<file path="config.mk">
export PLATFORM = asap7
export DESIGN_NAME = cordic_cos_sequencer
export DESIGN_NICKNAME = d
export VERILOG_FILES = /design/src/rtl/cordic_cos_sequencer.sv
export SDC_FILE = /design/constraint.sdc
export NUM_CORES = 1
export LEC_CHECK = 0
export ABC_AREA = 0
export BUFFER_PORTS_ARGS = -buffer_cell BUFx2_ASAP7_75t_R
export CAP_MARGIN = 20
export CORE_ASPECT_RATIO = 1.2
export CORE_MARGIN = 0.75
export CORE_UTILIZATION = 53
export CORNER = WC
export CTS_CLUSTER_SIZE = 28
export DETAILED_ROUTE_END_ITERATION = 10
export GPL_ROUTABILITY_DRIVEN = 1
export MAX_ROUTING_LAYER = M5
export PLACE_DENSITY = 0.83
export SLEW_MARGIN = 10
export SYNTH_ARGS = -nofsm -noshare
export SYNTH_HDL_FRONTEND = slang
export SYNTH_SLANG_ARGS = --single-unit
</file>
<file path="constraint.sdc">
# times in ps, capacitances in fF
create_clock -name clk -period 720 [get_ports clk]
set_input_delay 108 -clock clk [delete_from_list [all_inputs] [get_ports clk]]
set_output_delay 108 -clock clk [all_outputs]
set_load 1 [all_outputs]
</file>
<file path="src/rtl/cordic_cos_sequencer.sv">
// cordic_cos_sequencer: float angle -> Q0.F theta, runs one CORDIC cosine job, repacks Q1.31 result to float
module cordic_cos_sequencer #(
  parameter int          FRACTIONAL_BITS = 31,
  parameter int          TIMEOUT         = 64,
  parameter logic [31:0] NAN_VALUE       = 32'h7FC00000
) (
  input  logic        clk,
  input  logic        reset,
  input  logic        clk_en,
  input  logic        start,
  input  logic [31:0] dataa,
  output logic        done,
  output logic [31:0] result,
  output logic        cordic_start,
  output logic [31:0] cordic_theta,
  input  logic        cordic_done,
  input  logic [31:0] cordic_cos
);
  localparam int CW = $clog2(TIMEOUT + 1);
  typedef enum logic [2:0] {IDLE, UNPACK, ISSUE, WAIT, NORM, DONE} state_t;
  state_t state_q, state_d;
  logic [31:0] a_q, a_d, result_q, result_d, theta_q, theta_d, m_q, m_d;
  logic [7:0] exp_q, exp_d;
  logic [CW-1:0] cnt_q, cnt_d;
  logic done_q, done_d, cs_q, cs_d;
  logic [31:0] mag, ext;
  logic [7:0] e, sh;
  // cos is even, so the sign bit is masked off before unpacking
  assign mag = a_q & 32'h7FFF_FFFF;
  assign e = mag[30:23];
  assign sh = 8'd127 - e;
  assign ext = {8'b0, 1'b1, mag[22:0]} << (FRACTIONAL_BITS - 23);
  assign done = done_q;
  assign result = result_q;
  assign cordic_start = cs_q;
  assign cordic_theta = theta_q;
  // next-state and registered-output logic for the job sequence
  always_comb begin
    state_d = state_q;
    a_d = a_q;
    result_d = result_q;
    theta_d = theta_q;
    m_d = m_q;
    exp_d = exp_q;
    cnt_d = cnt_q;
    cs_d = 1'b0;
    done_d = state_q == DONE;
    case (state_q)
      IDLE: if (start) begin
        a_d = dataa;
        state_d = UNPACK;
      end
      UNPACK: if (e >= 8'd127) begin
        result_d = NAN_VALUE;
        state_d = DONE;
      end else begin
        theta_d = (e <= 8'(127 - FRACTIONAL_BITS)) ? 32'd0 : ext >> sh;
        state_d = ISSUE;
      end
      ISSUE: begin
        cs_d = 1'b1;
        cnt_d = '0;
        state_d = WAIT;
      end
      WAIT: if (cordic_done) begin
        m_d = cordic_cos;
        exp_d = 8'd127;
        state_d = NORM;
      end else if (cnt_q == CW'(TIMEOUT - 1)) begin
        result_d = NAN_VALUE;
        state_d = DONE;
      end else begin
        cnt_d = cnt_q + 1'b1;
      end
      NORM: if (m_q[31] || m_q == 32'd0) begin
        result_d = m_q[31] ? {1'b0, exp_q, m_q[30:8]} : 32'd0;
        state_d = DONE;
      end else begin
        m_d = m_q << 1;
        exp_d = exp_q - 8'd1;
      end
      DONE: state_d = IDLE;
      default: state_d = IDLE;
    endcase
  end
  // state register; clk_en gates every update
  always_ff @(posedge clk or posedge reset) begin
    if (reset) begin
      state_q <= IDLE;
      a_q <= '0;
      result_q <= '0;
      theta_q <= '0;
      m_q <= '0;
      exp_q <= '0;
      cnt_q <= '0;
      cs_q <= 1'b0;
      done_q <= 1'b0;
    end else if (clk_en) begin
      state_q <= state_d;
      a_q <= a_d;
      result_q <= result_d;
      theta_q <= theta_d;
      m_q <= m_d;
      exp_q <= exp_d;
      cnt_q <= cnt_d;
      cs_q <= cs_d;
      done_q <= done_d;
    end
  end
endmodule

</file>
<file path="asap7_excerpts/config.mk">
# Some lines of asap7/config.mk
# The design's config.mk overrides what is set with ?=.
export DONT_USE_CELLS          = *x1p*_ASAP7* *xp*_ASAP7*
export DONT_USE_CELLS          += SDF* ICG*
export IO_PLACER_H             ?= M4
export IO_PLACER_V             ?= M5
export MIN_ROUTING_LAYER       ?= M2
export MIN_CLK_ROUTING_LAYER   ?= M4
export MAX_ROUTING_LAYER       ?= M7
</file>
<file path="asap7_excerpts/tech.lef">
# Some lines of asap7/lef/asap7_tech_1x_201209.lef
LAYER M2
  TYPE ROUTING ;
  DIRECTION HORIZONTAL ;
  WIDTH 0.018 ;
  PITCH 0.045 0.036 ;
END M2
LAYER M3
  TYPE ROUTING ;
  DIRECTION VERTICAL ;
  PITCH 0.036 ;
  WIDTH 0.018 ;
END M3
LAYER M4
  TYPE ROUTING ;
  DIRECTION HORIZONTAL ;
  PITCH 0.048 ;
  WIDTH 0.024 ;
END M4
LAYER M5
  TYPE ROUTING ;
  DIRECTION VERTICAL ;
  PITCH 0.048 ;
  WIDTH 0.024 ;
END M5
LAYER M6
  TYPE ROUTING ;
  DIRECTION HORIZONTAL ;
  PITCH 0.064 ;
  WIDTH 0.032 ;
END M6
LAYER M7
  TYPE ROUTING ;
  DIRECTION VERTICAL ;
  PITCH 0.064 ;
  WIDTH 0.032 ;
  TYPE ROUTING ;
  DIRECTION VERTICAL ;
END M7
# Some lines of asap7/lef/asap7sc7p5t_28_R_1x_220121a.lef
SITE asap7sc7p5t
  CLASS CORE ;
  SIZE 0.054 BY 0.270 ;
END asap7sc7p5t
</file>
<file path="asap7_excerpts/setRC.tcl">
# Some lines of asap7/setRC.tcl
# kohm/um and fF/um, for estimates until the routed wires are extracted.
set_layer_rc -layer M2 -resistance 4.62311E-02 -capacitance 1.84542E-01
set_layer_rc -layer M3 -resistance 3.63251E-02 -capacitance 1.53955E-01
set_layer_rc -layer M4 -resistance 2.03083E-02 -capacitance 1.89434E-01
set_layer_rc -layer M5 -resistance 1.93005E-02 -capacitance 1.71593E-01
set_layer_rc -layer M6 -resistance 1.18619E-02 -capacitance 1.76146E-01
set_layer_rc -layer M7 -resistance 1.25311E-02 -capacitance 1.47030E-01
set_wire_rc -signal -resistance 3.23151E-02 -capacitance 1.73323E-01
set_wire_rc -clock -resistance 5.13971E-02 -capacitance 1.44549E-01
</file>
<file path="asap7_excerpts/cells.lib">
/* Excerpt of the cell library that the flow read, with its values unchanged. Cells: for some kinds
   of gate, the type with the most instances after synthesis (run 1). Some cells of the worst setup
   path after layout (run 1) are included. Some of that path's arcs have their delay table, with
   only the index points near the path's slews and loads. Of an arc's conditions, only those that
   set its delay on the path are kept. Units and nominal conditions, the same in each file, are
   given once. Everything else is left out. */
/* asap7/lib/NLDM/asap7sc7p5t_AO_RVT_SS_nldm_211120.lib.gz */
library (asap7sc7p5t_AO_RVT_SS_nldm_211120) {
  delay_model : table_lookup;
  capacitive_load_unit (1,ff);
  leakage_power_unit : "1pW";
  time_unit : "1ps";
  voltage_unit : "1V";
  input_threshold_pct_fall : 50;
  input_threshold_pct_rise : 50;
  nom_temperature : 100;
  nom_voltage : 0.63;
  output_threshold_pct_fall : 50;
  output_threshold_pct_rise : 50;
  slew_lower_threshold_pct_fall : 10;
  slew_lower_threshold_pct_rise : 10;
  slew_upper_threshold_pct_fall : 90;
  slew_upper_threshold_pct_rise : 90;
  operating_conditions (PVT_0P63V_100C) {
    process : 1;
    temperature : 100;
    voltage : 0.63;
  }
  lu_table_template (delay_template_7x7_x1) {
    variable_1 : input_net_transition;
    variable_2 : total_output_net_capacitance;
  }
  cell (AOI21x1_ASAP7_75t_R) {
    area : 0.11664;
    leakage_power () {
      value : 1808.77;
    }
    pin (Y) {
      direction : output;
      function : "(!A1 * !B) + (!A2 * !B)";
      max_capacitance : 23.04;
      timing () {
        related_pin : "A2";
        timing_sense : negative_unate;
        timing_type : combinational;
        cell_rise (delay_template_7x7_x1) {
          index_1 ("40, 80, 160, 320");
          index_2 ("0.36, 0.72");
          values ( \
            "19.9613, 22.8421", \
            "24.6821, 28.2825", \
            "30.551, 35.4307", \
            "38.846, 44.9548" \
          );
        }
      }
    }
    pin (A1) {
      direction : input;
      capacitance : 1.02945;
    }
    pin (A2) {
      direction : input;
      capacitance : 0.885352;
    }
    pin (B) {
      direction : input;
      capacitance : 1.06635;
    }
  }
  cell (AOI22x1_ASAP7_75t_R) {
    area : 0.1458;
    pin (Y) {
      direction : output;
      function : "(!A1 * !B1) + (!A1 * !B2) + (!A2 * !B1) + (!A2 * !B2)";
      max_capacitance : 46.08;
      timing () {
        related_pin : "B1";
        timing_sense : negative_unate;
        timing_type : combinational;
        when : "(!A1 * A2 * B2)";
        cell_rise (delay_template_7x7_x1) {
          index_1 ("20, 40, 80");
          index_2 ("5.76, 11.52");
          values ( \
            "54.2671, 90.6963", \
            "59.3682, 95.9309", \
            "69.6549, 106.224" \
          );
        }
      }
    }
    pin (A1) {
      direction : input;
      capacitance : 0.987656;
    }
    pin (A2) {
      direction : input;
      capacitance : 1.12209;
    }
    pin (B1) {
      direction : input;
      capacitance : 0.901128;
    }
    pin (B2) {
      direction : input;
      capacitance : 1.03835;
    }
  }
}
/* asap7/lib/NLDM/asap7sc7p5t_INVBUF_RVT_SS_nldm_220122.lib.gz */
library (asap7sc7p5t_INVBUF_RVT_SS_nldm_211120) {
  lu_table_template (delay_template_7x7_x1) {
    variable_1 : input_net_transition;
    variable_2 : total_output_net_capacitance;
  }
  cell (BUFx3_ASAP7_75t_R) {
    area : 0.08748;
    pin (Y) {
      direction : output;
      function : "A";
      max_capacitance : 92.16;
      timing () {
        related_pin : "A";
        timing_sense : positive_unate;
        timing_type : combinational;
        cell_fall (delay_template_7x7_x1) {
          index_1 ("20, 40, 80");
          index_2 ("11.52, 23.04");
          values ( \
            "49.1311, 68.0859", \
            "56.0753, 74.8951", \
            "67.4644, 86.3942" \
          );
        }
      }
    }
    pin (A) {
      direction : input;
      capacitance : 0.587707;
    }
  }
  cell (INVx1_ASAP7_75t_R) {
    area : 0.04374;
    leakage_power () {
      value : 707.158;
    }
    pin (Y) {
      direction : output;
      function : "!A";
      max_capacitance : 46.08;
    }
    pin (A) {
      direction : input;
      capacitance : 0.578766;
    }
  }
}
/* asap7/lib/NLDM/asap7sc7p5t_OA_RVT_SS_nldm_211120.lib.gz */
library (asap7sc7p5t_OA_RVT_SS_nldm_211120) {
  lu_table_template (delay_template_7x7_x1) {
    variable_1 : input_net_transition;
    variable_2 : total_output_net_capacitance;
  }
  cell (OA21x2_ASAP7_75t_R) {
    area : 0.10206;
    pin (Y) {
      direction : output;
      function : "(A1 * B) + (A2 * B)";
      max_capacitance : 92.16;
      timing () {
        related_pin : "B";
        timing_sense : positive_unate;
        timing_type : combinational;
        when : "(A1 * !A2)";
        cell_rise (delay_template_7x7_x1) {
          index_1 ("40, 80, 160");
          index_2 ("5.76, 11.52, 23.04");
          values ( \
            "56.11, 75.0625, 112.223", \
            "64.7197, 83.7389, 120.904", \
            "77.1917, 96.3661, 133.995" \
          );
        }
      }
    }
    pin (A1) {
      direction : input;
      capacitance : 0.513005;
    }
    pin (A2) {
      direction : input;
      capacitance : 0.542924;
    }
    pin (B) {
      direction : input;
      capacitance : 0.531608;
    }
  }
}
/* asap7/lib/NLDM/asap7sc7p5t_SEQ_RVT_SS_nldm_220123.lib */
library (asap7sc7p5t_SEQ_RVT_SS_nldm_220123) {
  lu_table_template (delay_template_7x7) {
    variable_1 : input_net_transition;
    variable_2 : total_output_net_capacitance;
  }
  cell (DFFASRHQNx1_ASAP7_75t_R) {
    area : 0.37908;
    leakage_power () {
      value : 4004.39;
    }
    pin (QN) {
      direction : output;
      function : "IQN";
      max_capacitance : 46.08;
      timing () {
        related_pin : "CLK";
        timing_sense : non_unate;
        timing_type : rising_edge;
        cell_fall (delay_template_7x7) {
          index_1 ("20, 40");
          index_2 ("2.88, 5.76");
          values ( \
            "109.433, 129.978", \
            "116.347, 136.878" \
          );
        }
      }
    }
    pin (CLK) {
      direction : input;
      capacitance : 0.433982;
    }
    pin (D) {
      direction : input;
      capacitance : 0.527811;
    }
    pin (RESETN) {
      direction : input;
      capacitance : 0.704025;
    }
    pin (SETN) {
      direction : input;
      capacitance : 1.02641;
    }
    ff (IQN,IQNN) {
      clear : "!SETN";
      clocked_on : "CLK";
      next_state : "!D";
      preset : "!RESETN";
    }
  }
}
/* asap7/lib/NLDM/asap7sc7p5t_SIMPLE_RVT_SS_nldm_211120.lib.gz */
library (asap7sc7p5t_SIMPLE_RVT_SS_nldm_211120) {
  lu_table_template (delay_template_7x7_x1) {
    variable_1 : input_net_transition;
    variable_2 : total_output_net_capacitance;
  }
  cell (NAND2x2_ASAP7_75t_R) {
    area : 0.1458;
    pin (Y) {
      direction : output;
      function : "(!A) + (!B)";
      max_capacitance : 92.16;
      timing () {
        related_pin : "B";
        timing_sense : negative_unate;
        timing_type : combinational;
        cell_fall (delay_template_7x7_x1) {
          index_1 ("80, 160");
          index_2 ("1.44, 2.88, 5.76");
          values ( \
            "22.7876, 29.7979, 40.5806", \
            "28.6457, 38.2814, 53.3869" \
          );
        }
      }
    }
    pin (A) {
      direction : input;
      capacitance : 1.79122;
    }
    pin (B) {
      direction : input;
      capacitance : 1.91095;
    }
  }
  cell (OR4x1_ASAP7_75t_R) {
    area : 0.10206;
    pin (Y) {
      direction : output;
      function : "(A) + (B) + (C) + (D)";
      max_capacitance : 46.08;
      timing () {
        related_pin : "A";
        timing_sense : positive_unate;
        timing_type : combinational;
        cell_fall (delay_template_7x7_x1) {
          index_1 ("40, 80");
          index_2 ("1.44, 2.88, 5.76, 11.52");
          values ( \
            "63.5329, 73.6193, 90.342, 119.919", \
            "73.7112, 83.9587, 100.724, 130.36" \
          );
        }
      }
    }
    pin (A) {
      direction : input;
      capacitance : 0.553988;
    }
    pin (B) {
      direction : input;
      capacitance : 0.50988;
    }
    pin (C) {
      direction : input;
      capacitance : 0.505853;
    }
    pin (D) {
      direction : input;
      capacitance : 0.524946;
    }
  }
}
</file>
* Word level (Yosys, flattened, before mapping)
Index checks and enable logic that the tools add are counted.
** Word-level totals
- Word-level logic and storage cells :: 66
- Memories :: 0
- Bits in read-only memories :: 0
- Bits in latches :: 0
- RAM bits :: 0
- Register bits :: 147
- Bits of input ports :: 69
- Output and inout port bits :: 66
** Cells by class
- Mux-type cells :: 23
- Magnitude comparators :: 2
- $add $sub $neg :: 3
- Bitwise operators :: 1
- Shift-type cells :: 1
- Reductions and logical operators :: 12
- Equality and inequality tests :: 15
- Div/mod/pow operators :: 0
- Multiply operators :: 0
** Operators with widths (number)
- 2-to-1 mux 32 bit :: 7
- case mux 32 bit (3 select lines) :: 1
- case mux 32 bit (2 select lines) :: 1
- logical NOT 32 bit :: 1
- >> shifter 32 x 8 -> 32 bit :: 1
- 2-to-1 mux 31 bit :: 1
- 2-to-1 mux 8 bit :: 2
- inequality test 2 bit, second input constant :: 8
- case mux 8 bit (2 select lines) :: 1
- 2-to-1 mux 3 bit :: 5
- case mux 3 bit (5 select lines) :: 1
- 2-to-1 mux 7 bit :: 2
- case mux 7 bit (2 select lines) :: 1
- AND reduction 4 bit :: 3
- >= comparator 8 x 7 -> 1 bit, second input constant :: 1
- less-or-equal comparator 8 x 7 -> 1 bit, second input constant :: 1
- subtractor 7 x 8 -> 8 bit, first input constant :: 1
- subtractor 8 x 1 -> 8 bit, second input constant :: 1
- adder 7 x 1 -> 7 bit, second input constant :: 1
- equality test 7 x 6 -> 1 bit, second input constant :: 1
- equality test 3 x 2 -> 1 bit, second input constant :: 2
- equality test 3 bit, second input constant :: 2
- AND reduction 3 bit :: 2
- AND reduction 6 bit :: 1
- 8 further kinds :: 9

* Longest topological paths before layout
Gate-level depths: netlist (run 1).
- Depth in word-level cells :: 4
- Gate-level depth with buffers :: 9
- Depth with buffers taken out :: 6

* Worst setup path after synthesis (run 1)
No wires, ideal clock.
- Path type :: reg-to-reg
- Start :: reg cnt_q[0]
- End :: reg result_q[0], in the netlist result[0]
- Required time :: 682.9 ps
- Buffers on the path :: 1
- Data arrival time :: 463.5 ps
- Slack :: 219.4 ps
- Cell stages (with the launch flop) :: 8
- Library setup time :: 37.1 ps
- Clock period less this slack :: 500.6 ps
- Path through :: DFFASRHQNx1 > OR4x1 > OR4x1 > AOI22x1 > OA21x2 > NAND2x2 > BUFx6f > AOI21x1
** Between the ends
- Word-level cells in the longest chain between the ends :: 3
** RTL lines
- start: declaration :: RTL line 24 : logic [CW-1:0] cnt_q, cnt_d;
- start signal: assignment :: RTL line 105 : cnt_q <= cnt_d;
- equality test 7 x 6 -> 1 bit :: RTL line 69 : end else if (cnt_q == CW'(TIMEOUT - 1)) begin
- inequality test 2 bit (no source line)
- AND reduction 6 bit (no source line)
- end signal: assignment :: RTL line 101 : result_q <= result_d;
- end: declaration :: RTL line 22 : logic [31:0] a_q, a_d, result_q, result_d, theta_q, theta_d, m_q, m_d;
No other way between the ends.
A chain may end at the register's enable or synchronous reset.

* Final worst setup path (run 1)
- Start :: reg cnt_q[0]
- End :: reg result_q[5], in the netlist result[5]
The elaborated chain is that of the path after synthesis.

* Cells and area after synthesis (run 1), for the excerpt's cell types
** Instances and area
- DFFASRHQNx1 :: number 146, area of all instances 55.346 um^2
- INVx1 :: number 103, area of all instances 4.505 um^2
- AOI21x1 :: number 84, area of all instances 9.798 um^2
- OA21x2 :: number 56, area of all instances 5.715 um^2
- BUFx3 :: number 7, area of all instances 0.612 um^2
- OR4x1 :: number 5, area of all instances 0.510 um^2
- AOI22x1 :: number 4, area of all instances 0.583 um^2
- NAND2x2 :: number 1, area of all instances 0.146 um^2
- types not in the excerpt (27) :: number 548, area of all instances 53.742 um^2
- all cells :: number 954, area of all instances 130.958 um^2

* Cell delays on the worst setup path of the routed design (run 1)
Extracted parasitics: loads include the wires, and delays are computed at the effective capacitance, not at the whole load.
** Launch
- Path type :: reg-to-reg
- Clock arrival at the launching flip-flop :: 126.9 ps
** Arcs
- DFFASRHQNx1 :: timing arc CLK -> QN, edges rise -> fall, input wire delay 0.0 ps, input slew 23.2 ps, fanout 6, output load 4.10 fF, arc delay 119.0 ps
- OR4x1 :: timing arc A -> Y, edges fall -> fall, input wire delay 0.4 ps, input slew 74.0 ps, fanout 4, output load 3.00 fF, arc delay 83.0 ps
- OR4x1 :: timing arc D -> Y, edges fall -> fall, input wire delay 0.4 ps, input slew 47.2 ps, fanout 4, output load 3.68 fF, arc delay 84.7 ps
- AOI22x1 :: timing arc B1 -> Y, edges fall -> rise, input wire delay 0.7 ps, input slew 54.3 ps, fanout 10, output load 7.40 fF, arc delay 72.6 ps
- OA21x2 :: timing arc B -> Y, edges rise -> rise, input wire delay 0.8 ps, input slew 123.9 ps, fanout 23, output load 13.40 fF, arc delay 95.0 ps
- NAND2x2 :: timing arc B -> Y, edges rise -> fall, input wire delay 4.0 ps, input slew 110.2 ps, fanout 2, output load 1.25 fF, arc delay 23.9 ps
- BUFx3 :: timing arc A -> Y, edges fall -> fall, input wire delay 0.0 ps, input slew 30.2 ps, fanout 22, output load 21.87 fF, arc delay 64.9 ps
- AOI21x1 :: timing arc A2 -> Y, edges fall -> rise, input wire delay 9.1 ps, input slew 91.9 ps, fanout 1, output load 0.70 fF, arc delay 29.1 ps
** At the end point
- Data arrival time :: 714.5 ps
- Required time :: 810.7 ps
- Slack :: 96.2 ps

==> out/results.ini, run 1 <==
[timing]
fmax_ghz=1.60
finalHoldViolCount=0
setup_violations=0
fin_setup_tns_ps=0
fin_crit_ps=624
worstMarginPinSlew_ps=257
post-route-period-util_pct=86.6
finalMaxSlewViolations=0
final.setup_skew_ps=11.1
grt_setup_unrepaired=no
slew_headroom_pct=19.6

[grt]
track_usage_pct=14.5
grt_pass1_wl_um=4280
grt_max_degree=80
gr-total-overflow=0
grt_pass1_vias=8843

[clock_tree]
tritoncts=done
cts_buffer_depth=2
cts_sinks=146
post-cts-setup-buffers=0
htree_levels=4
clkLatencyLatePin_ps=130
clk_pin_slew_ps=26
cts_resized=0
numCtsBuffers=17
cts_root_buf=BUFx4
ctsHoldBuffers=0

[route]
routed.top_layer=M5
wl_per_cell_um=2.01
ant_nets=0
drtIter0Drc=367
m4_length_um=280
drtPass1Iterations=4
wl_m3_um=1430
viasPerCell=7.40
m2_length_um=846
routed_wirelength_um=2650
drcViolationCount=0
num_vias=9739

[setup_path]
start_kind=register
slowest_delay_ps=119
critPathMostFrequentCell=OR4x1
arrival_ps=714
crit_required_ps=811
worstPathCellList=OR4x1 -> OR4x1 -> AOI22x1 -> OA21x2 -> NAND2x2 -> BUFx3 -> AOI21x1
crit_type=register to register
path_max_fanout=23
cp-end-kind=register
critical_path.slowest_cell=DFFASRHQNx1

[synthesis]
synth_area_leaders=DFFASRHQNx1 42%, AOI21x1 7.5%, BUFx2 4.6%
synth_top_cell_area_share_pct=42.3
synth_area_leader_cell=DFFASRHQNx1
ys.warnings.count=1
synth_area_um2=131
synth_cell_type_count=35
netlist_instances=954
ys_ff_latch=146
ys_seq_area_share_pct=42.3
syn_avg_cell_area_um2=0.137

[die]
start_util_pct=53.8
dieArea_um2=297
io_pins=135
die_w_um=15.8
dieHeight_um=18.7
coreArea_um2=243
placementRows=63

[finish]
final_nets=1246
synthToLayoutAreaGrowth_pct=15.5
fin_area_um2=151
insertedDiodeCount=0
drive_above_1_share_pct=29.2
fin_util_pct=62.1

[place]
place.gp.congestion=0.667
io_buffers=132
dpl_cell_area_um2=145
dpl.hpwl_um=1980

[power_and_ir_drop]
leakagePower_uw=1.42
ir_drop_mv=2.53
finalPower_uw=1090
powerDensity_nw_per_um2=7190

[worst_hold_path]
hp-class=input pin to register

[outcome]
status=finished, final reports clean

[job]
cap_viol_max_count=0

-- sequential cells by signal (all words and copies together), names as in the netlist --
name	count
cordic_theta	32
m_q	32
a_q	31
result	31
exp_q	8
cnt_q	7
state_q	3
cordic_start	1
done	1
-- synthesized netlist by cell type --
master / n
DFFASRHQNx1: 146
INVx1: 103
AOI21x1: 84
BUFx2: 82
AO21x1: 68
AND3x1: 60
OA21x2: 56
NAND2x1: 47
OA211x2: 43
NOR2x1: 41
AND2x2: 34
AND4x1: 28
AO221x1: 25
AO22x1: 22
AO32x1: 22
OR3x1: 19
OR2x2: 15
OA22x2: 8
BUFx3: 7
OAI21x1: 7
OAI22x1: 5
OR4x1: 5
AND5x1: 4
AOI22x1: 4
AO211x2: 3
AOI221x1: 3
BUFx6f: 3
INVx2: 2
OR5x1: 2
AO31x2: 1
AOI211x1: 1
NAND2x2: 1
OA222x2: 1
TIEHIx1: 1
TIELOx1: 1
-- cells by family (layout without fill, tap and decap cells) --
kind of cell | after synthesis | after routing | share of synthesized area (%)
buffers and inverters | 197 | 288 | 8.90
other | 2 | 147 | 0.0668
AOI/OAI and AO/OA | 353 | 353 | 31.1
and+or+nand+nor | 256 | 256 | 17.6
DFF | 146 | 146 | 42.3
-- path summary, 6_finish.rpt --
| check | from | to | slack (ps) | cells past startpoint |
|---|---|---|---|---|
| min in group asynchronous | reset | cordic_theta[23]$_DFFE_PP0P_ | 15 | 2 |
| setup / recovery | cnt_q[0]$_DFFE_PP0P_ | result[5]$_DFFE_PP0P_ | 96 | 7 |
| max in group asynchronous | reset | m_q[8]$_DFFE_PP0P_ | 467 | 3 |
| hold / removal | dataa[2] | a_q[2]$_DFFE_PP0P_ | 11 | 2 |
| setup reg to reg | cnt_q[0]$_DFFE_PP0P_ | result[5]$_DFFE_PP0P_ | 96 | 7 |
| hold reg to reg | result[8]$_DFFE_PP0P_ | result[8]$_DFFE_PP0P_ | 83 | 1 |
-- worst max-delay path, delay by kind of cell (launching register included) --
| kind | cells | cell delay, ps |
|---|---|---|
| buffers and inverters | 1 | 65 |
| and+or+nand+nor | 3 | 192 |
| AOI/OAI and AO/OA | 3 | 197 |
| DFF | 1 | 119 |
-- final cells by class --
| class | count | area, um2 |
|---|---|---|
| tie | 147 | 6.43 |
| clock inverter | 13 | 2.27 |
| multi-input combinational | 609 | 63.9 |
| fill | 1278 | 92.2 |
| clock buffer | 19 | 3.62 |
| sequential | 146 | 55.3 |
| tap | 126 | 3.67 |
| timing repair buffer | 151 | 11.3 |
| inverter | 105 | 4.69 |
-- per-layer routing --
| layer | track usage [%] | vias to the layer above |
|---|---|---|
| M6 | - | 0 |
| M2 | 23.7 | 5287 |
| M1 | - | 3679 |
| M4 | 2.75 | 101 |
| M7 | - | - |
| M5 | 2.80 | 0 |
| M3 | 24.7 | 672 |
-- report_power, final --
part / internal (uW) / leakage [uW] / total (uW) / switching (uW)
registers: 303 / 0.363 / 383 / 79.7
logic: 255 / 0.958 / 529 / 273
clock network: 91.4 / 0.0988 / 175 / 83.6
-- through the flow --
step	worst slack, ps	std cells	hold slack, ps
6_report	96.2	1316	10.7
5_1_grt	79.1	1316	3.74
4_1_cts	105	1316	8.25
3_5_place_dp	108	1284	84.5
3_3_place_gp	116	1284	82.6
2_1_floorplan	219	1099	79.1
-- cell usage in the layout, fill, tap and decap left out, drive strengths merged, types with 3 or more instances in the layout --
| cell type | netlist | layout |
|---|---|---|
| OAI21 | 7 | 7 |
| OA22 | 8 | 8 |
| AO221 | 25 | 25 |
| TIEHI | 1 | 146 |
| AO32 | 22 | 22 |
| AOI221 | 3 | 3 |
| CKINVDC | 0 | 4 |
| AND5 | 4 | 4 |
| OAI22 | 5 | 5 |
| INV | 105 | 114 |
| OR4 | 5 | 5 |
| BUF | 92 | 170 |
| AOI22 | 4 | 4 |
| OR2 | 15 | 15 |
| NOR2 | 41 | 41 |
| AND2 | 34 | 34 |
| AO22 | 22 | 22 |
| OA21 | 56 | 56 |
| AOI21 | 84 | 84 |
| OR3 | 19 | 19 |
| AO211 | 3 | 3 |
| AND3 | 60 | 60 |
| AO21 | 68 | 68 |
| DFFASRHQN | 146 | 146 |
| AND4 | 28 | 28 |
| OA211 | 43 | 43 |
| NAND2 | 48 | 48 |
Note: power is estimated with default switching activity, not from simulation.
==> run 2, diff against run 1 <==
--- a/config.mk
+++ b/config.mk
@@ -8,7 +8,7 @@
 export ABC_AREA = 0
 export BUFFER_PORTS_ARGS = -buffer_cell BUFx2_ASAP7_75t_R
 export CAP_MARGIN = 20
-export CORE_ASPECT_RATIO = 1.2
+export CORE_ASPECT_RATIO = 0.9
 export CORE_MARGIN = 0.75
 export CORE_UTILIZATION = 53
 export CORNER = WC
@@ -17,6 +17,7 @@
 export GPL_ROUTABILITY_DRIVEN = 1
 export MAX_ROUTING_LAYER = M5
 export PLACE_DENSITY = 0.83
+export RECOVER_POWER = 25
 export SLEW_MARGIN = 10
 export SYNTH_ARGS = -nofsm -noshare
 export SYNTH_HDL_FRONTEND = slang
==> run 2 against run 1 <==
  * Global-route usage grew 0.37 points
  * Fmax grew 0.43%
  * Setup slack gained 2.7 ps
  * Critical path type unchanged
  * Critical path depth is the same
  * Clock skew shrank 0.73 ps
  * Final area is essentially flat
  * Via count grew 3.7%
  * The flow now finishes with violations (slew limit)
==> out/results.ini, run 2 (same netlist as run 1, synthesis figures left out) <==
[clock_tree]
tritoncts=done
post-cts-setup-buffers=0  ; unchanged
cts_root_buf=BUFx4
clk_pin_slew_ps=26  ; about the same
cts_buffer_depth=2  ; unchanged
clkLatencyLatePin_ps=126  ; -3 ps
htree_levels=4  ; unchanged
cts_sinks=146  ; unchanged
numCtsBuffers=17  ; unchanged

[die]
die_w_um=18.1  ; +14%
placementRows=55  ; -13%
coreArea_um2=245  ; +0.81%
start_util_pct=53.4  ; -0.43 points
dieArea_um2=297  ; about the same
io_pins=135  ; unchanged
dieHeight_um=16.4  ; -12%

[power_and_ir_drop]
swShare_pct=40.8  ; +0.67 points
p_int_uw=645  ; -0.54%
powerDensity_nw_per_um2=7230  ; +0.55%
p_seq_share_pct=35.4  ; +0.2 points
ir_drop_mv=3.99  ; +58%
power_switching_uw=446  ; +2.2%
leakagePower_uw=1.42  ; about the same
comb_power_share_pct=48.4  ; -0.3 points
finalPower_uw=1090  ; +0.57%
p_clk_share_pct=16.2  ; about the same

[setup_path]
crit_family=compound AO/OA/AOI/OAI gates
r2r_start=cnt_q[0]$_DFFE_PP0P_
crit_path_start=cnt_q[0]$_DFFE_PP0P_
worstPathCellList=OR4x1 -> OR4x1 -> AOI22x1 -> OA21x2 -> NAND2x2 -> BUFx5 -> AOI21x1
path_max_fanout=31  ; +35%
critical_path.slowest_cell=DFFASRHQNx1
critical_path.endpoint=result[6]$_DFFE_PP0P_
path_depth=7  ; unchanged
start_kind=register
critPathMostFrequentCell=OR4x1
arrival_ps=711  ; -3 ps
slowest_delay_ps=119  ; about the same
r2r_setup_slack_ps=99  ; +3 ps
path_buf_inv=1  ; unchanged
r2r_cells=7  ; unchanged
cp-end-kind=register
crit_required_ps=810  ; about the same
crit_type=register to register
reg2reg_to=result[6]$_DFFE_PP0P_

[route]
drtIter0Drc=424  ; +16%
routed_wirelength_um=2740  ; +3.4%
num_vias=10100  ; +3.7%
drtPass1Iterations=4  ; unchanged
wl_per_cell_um=2.11  ; +4.7%
viasPerCell=7.77  ; +4.9%
ant_nets=0  ; unchanged
drcViolationCount=0  ; unchanged

[place]
io_buffers=132  ; unchanged
dpl_cell_area_um2=145  ; -0.45%
dpl.hpwl_um=1950  ; -1.8%
placedCellCount=1265  ; -1.5%
place.gp.congestion=0.668  ; about the same

[finish]
final_nets=1246  ; unchanged
insertedDiodeCount=0  ; unchanged
multi_input_area_um2=63.9  ; unchanged
fin_area_um2=151  ; about the same
fillCellCount=1272  ; -0.47%
seq_area_um2=55.3  ; unchanged
finalNonFillerCells=1300  ; -1.2%
synthToLayoutAreaGrowth_pct=15.5  ; about the same
drive_above_1_share_pct=29.2  ; -0.084 points
mostFrequentLayoutCells=146 x DFFASRHQNx1, 146 x TIEHIx1, 142 x BUFx2

[grt]
grt_max_degree=104  ; +30%
gr-total-overflow=0  ; unchanged
grt_pass1_vias=8754  ; -1.0%
track_usage_pct=14.8  ; +0.37 points
grt_pass1_wl_um=4400  ; +2.9%

[worst_hold_path]
holdPathStages=2  ; unchanged
hp-class=input pin to register

[outcome]
status=complete, but fails checks
violations=slew limit

[timing]
timing.hold.ws_ps=14.8  ; +4.15 ps
finalMaxSlewViolations=76  ; +76
setup_violations=0  ; unchanged
finalHoldViolCount=0  ; unchanged
worstMarginPinSlew_ps=354  ; +96.8 ps
fin_setup_tns_ps=0  ; unchanged
fmax_ghz=1.61  ; +0.43%
final.setup_skew_ps=10.3  ; -0.729 ps
slew_headroom_pct=-10.7  ; -30 points
fin_crit_ps=621  ; -2.69 ps
grt_setup_unrepaired=no
post-route-period-util_pct=86.3  ; -0.37 points

[job]
cap_viol_max_count=0  ; unchanged

run 2: changes by cell type in the layout (fill, tap and decap cells not counted), sizes merged:
cell	previous run	this run
CKINVDC	4	7
BUF	170	168
INV	114	113
run 2: how the worst min path moves through the flow:
stage	startpoint	to
finish	dataa[5]	a_q[5]$_DFFE_PP0P_
global route	dataa[8]	a_q[8]$_DFFE_PP0P_
CTS	dataa[9]	a_q[9]$_DFFE_PP0P_
detailed placement	result[0]$_DFFE_PP0P_	result[0]$_DFFE_PP0P_
global placement	result[12]$_DFFE_PP0P_	result[12]$_DFFE_PP0P_
floorplan	cordic_theta[27]$_DFFE_PP0P_	cordic_theta[27]$_DFFE_PP0P_
run 2: power by group through the flow:
stage | Combinational, uW | Clock (uW) | Sequential, uW
2_1_floorplan | 466 | 0 | 367
3_3_place_gp | 518 | 0 | 388
3_5_place_dp | 524 | 0 | 390
4_1_cts | 525 | 178 | 385
5_1_grt | 557 | 185 | 392
6_report | 530 | 177 | 387
run 2: timing repair:
action | CTS | global route
hold buffers | 0 | 1
setup endpoints to repair | 0 | 0
gates resized for setup | 0 | 0
hold endpoints to repair | 0 | 25
run 2: cell type report:
class                   count  area share (%)
tie cells                 147            4.25
clock inverters            15            2.03
inverters                 105            3.06
repair buffers            151            7.50
flip-flops and latches    146            36.6
clock buffers              17            2.23
well taps                 110            2.12
multi-input cells         609            42.2
run 2: per-layer routing:
| metal | track usage (%) | part of all wire [%] | wire length, um | vias up |
|---|---|---|---|---|
| M1 | - | - | - | 3679 |
| M2 | 30.0 | 37 | 1010 | 5439 |
| M3 | 21.2 | 47 | 1280 | 878 |
| M4 | 2.55 | 13 | 362 | 100 |
| M5 | 2.46 | 2.8 | 78 | 0 |
| M6 | - | 0 | 0 | 0 |
| M7 | - | 0 | 0 | - |
run 2: per-stage QoR:
step	worst slack, ps	utilization, %
after global placement	114	59.0
final	98.9	61.6
after global routing	82.8	61.6
after floorplan	219	-
after CTS	106	61.6
after detailed placement	109	59.0
run 2: worst register-to-register path: stages (launching register included):
cell,delay (ps)
DFFASRHQNx1,119
OR4x1,85
OR4x1,85
AOI22x1,69
OA21x2,97
NAND2x2,25
BUFx5,72
AOI21x1,36
==> run 3, diff against run 2 <==
--- a/config.mk
+++ b/config.mk
@@ -5,18 +5,18 @@
 export SDC_FILE = /design/constraint.sdc
 export NUM_CORES = 1
 export LEC_CHECK = 0
-export ABC_AREA = 0
+export ABC_AREA = 1
 export BUFFER_PORTS_ARGS = -buffer_cell BUFx2_ASAP7_75t_R
 export CAP_MARGIN = 20
 export CORE_ASPECT_RATIO = 0.9
 export CORE_MARGIN = 0.75
-export CORE_UTILIZATION = 53
+export CORE_UTILIZATION = 54
 export CORNER = WC
 export CTS_CLUSTER_SIZE = 28
 export DETAILED_ROUTE_END_ITERATION = 10
 export GPL_ROUTABILITY_DRIVEN = 1
 export MAX_ROUTING_LAYER = M5
-export PLACE_DENSITY = 0.83
+export PLACE_DENSITY = 0.8
 export RECOVER_POWER = 25
 export SLEW_MARGIN = 10
 export SYNTH_ARGS = -nofsm -noshare
==> run 3 against run 2 <==
  * Total power up 24%
  * Critical endpoint is now cordic_theta[20]$_DFFE_PP0P_
  * Largest power group unchanged
  * Largest cell class unchanged
  * Highest routed layer unchanged
  * Sequential power down 2%
  * The run still ends with slew limit unresolved
  * Fmax up 4.7%
  * Setup slack better by 28 ps
  * Sequential share of layout area down 3.4 points
  * Wire length up 5.3%
==> out/results.ini, run 3 <==
[setup_path]
cp-end-kind=register
crit_required_ps=804  ; -6 ps
path_max_fanout=26  ; -16%
start_kind=register
arrival_ps=677  ; -34 ps
crit_type=register to register

[clock_tree]
clkLatencyLatePin_ps=126  ; about the same
cts_buffer_depth=2  ; unchanged
numCtsBuffers=17  ; unchanged
cts_resized=0  ; unchanged
post-cts-setup-buffers=0  ; unchanged
tritoncts=done
ctsHoldBuffers=0  ; unchanged
cts_root_buf=BUFx4
clk_pin_slew_ps=25  ; about the same
htree_levels=4  ; unchanged
cts_sinks=146  ; unchanged

[finish]
insertedDiodeCount=0  ; unchanged
final_nets=1419  ; +14%
mostFrequentLayoutCells=195 x OAI21x1, 149 x BUFx2, 146 x DFFASRHQNx1, 146 x TIEHIx1, 129 x INVx1
synthToLayoutAreaGrowth_pct=13.3
layout.cells.most_common=OAI21x1
fillCellCount=1486  ; +17%
drive_above_1_share_pct=20.0  ; -9.1 points

[die]
dieHeight_um=17.2  ; +4.5%
coreArea_um2=267  ; +8.7%
placementRows=57  ; +3.6%
io_pins=135  ; unchanged
start_util_pct=55.1  ; +1.7 points
die_w_um=18.9  ; +4.6%
dieArea_um2=324  ; +9.3%

[synthesis]
ys_ff_latch=146  ; unchanged
async_flop_share_pct=100  ; unchanged
synth_top_cell_area_share_pct=37.6  ; -4.6 points
synth_cell_type_count=38  ; +8.6%
ys.warnings.count=1  ; unchanged
ys_seq_area_share_pct=37.6  ; -4.6 points
synth_area_leaders=DFFASRHQNx1 38%, OAI21x1 15%, NOR2x1 7.1%
synth_area_um2=147  ; +12%
synthTopCellsByCount=195 x OAI21x1, 146 x DFFASRHQNx1, 135 x INVx1
synth_area_leader_cell=DFFASRHQNx1
netlist_instances=1109  ; +16%
synth_most_common_cell=OAI21x1
syn_avg_cell_area_um2=0.133  ; -3.4%
synthFlopType=DFFASRHQNx1

[timing]
worstMarginPinSlew_ps=454  ; +99.4 ps
post-route-period-util_pct=82.4  ; -3.9 points
setup_violations=0  ; unchanged
fin_setup_tns_ps=0  ; unchanged
layout_setup_ws_ps=127  ; +28.0 ps
fmax_ghz=1.69  ; +4.7%
fin_crit_ps=593  ; -28.0 ps
final.setup_skew_ps=10.0  ; -0.328 ps
slew_headroom_pct=-41.7  ; -31 points
grt_setup_unrepaired=no
finalHoldViolCount=0  ; unchanged
finalMaxSlewViolations=66  ; -13%

[outcome]
status=complete, but fails checks
violations=slew limit

[place]
place.gp.congestion=0.624  ; -6.5%
dpl.hpwl_um=2120  ; +9.0%
place_ws_ps=135  ; +26.5 ps
io_buffers=132  ; unchanged

[route]
drtIter0Drc=285  ; -33%
ant_nets=0  ; unchanged
drcViolationCount=0  ; unchanged
num_vias=10400  ; +2.6%
routed_wirelength_um=2880  ; +5.3%
drtPass1Iterations=4  ; unchanged
wl_per_cell_um=1.95  ; -7.3%
viasPerCell=7.01  ; -9.7%

[power_and_ir_drop]
ir_drop_mv=2.46  ; -38%
leakagePower_uw=1.55  ; +8.9%
powerDensity_nw_per_um2=8120  ; +12%
finalPower_uw=1350  ; +24%

[grt]
grt_max_degree=83  ; -20%
grt_pass1_vias=9523  ; +8.8%
track_usage_pct=14.3  ; -0.50 points
gr-total-overflow=0  ; unchanged
grt_pass1_wl_um=4720  ; +7.2%

[job]
cap_viol_max_count=0  ; unchanged

[worst_hold_path]
hp-class=input pin to register

## run 3: final timing paths
| kind | startpoint | endpoint | slack (ps) | depth (start not counted) |
|---|---|---|---|---|
| worst max-delay path | a_q[23]$_DFFE_PP0P_ | cordic_theta[20]$_DFFE_PP0P_ | 127 | 8 |
| min in group asynchronous | reset | cordic_theta[23]$_DFFE_PP0P_ | 23 | 2 |
| worst min-delay path | dataa[25] | a_q[25]$_DFFE_PP0P_ | 10 | 2 |
| max in group asynchronous | reset | result[20]$_DFFE_PP0P_ | 383 | 3 |
| worst min register to register | cordic_theta[13]$_DFFE_PP0P_ | cordic_theta[13]$_DFFE_PP0P_ | 82 | 1 |
| worst max register to register | a_q[23]$_DFFE_PP0P_ | cordic_theta[20]$_DFFE_PP0P_ | 127 | 8 |
## run 3: layer usage
layer	track usage (%)	wire length (um)	up-vias
M1	-	-	3956
M3	19.2	1290	568
M5	2.59	69	0
M6	-	0	0
M7	-	0	-
M4	2.44	277	84
M2	30.4	1240	5753
## run 3: kinds of logic after synthesis
kind of cell              synth area share, %
other                                  0.0595
DFF                                      37.6
AOI/OAI and AO/OA                        28.2
and+or+nand+nor                          24.5
xor gates and xnor gates                0.545
buffers and inverters                    9.08
## run 3: through the flow
stage | instance area [um2] | std cells | hold WS (ps) | utilization (%)
2_1_floorplan | 153 | 1254 | 78.8 | -
4_1_cts | 167 | 1477 | 8.64 | 62.5
3_5_place_dp | 161 | 1445 | 83.2 | 60.4
6_report | 167 | 1477 | 10.4 | 62.5
3_3_place_gp | 161 | 1445 | 82.6 | 60.4
5_1_grt | 167 | 1477 | 3.15 | 62.5
## run 3: area by class of cell
type                            count  area (um2)  area share (%)
Multi-Input combinational cell    743        78.3            47.0
Sequential cell                   146        55.3            33.2
Timing Repair Buffer              154        11.4            6.84
Inverter                          141        6.43            3.86
Tie cell                          147        6.43            3.86
Clock buffer                       20        3.82            2.29
Tap cell                          114        3.32            2.00
Clock inverter                     12        1.62           0.971
## run 3: power breakdown
part	total (uW)	internal, uW	switching (uW)
Combinational	798	300	497
Clock	175	93.9	81.4
Sequential	379	300	78.7
Total	1350	694	657
## run 3: worst max-delay path: stages, from the launching register on
cell and delay [ps]:
DFFASRHQNx1 142, NOR2x1 50, NAND2x2 20, OAI21x1 33
NOR2x2 35, NAND2x2 25, BUFx2 94, INVx1 104
OAI22x1 39
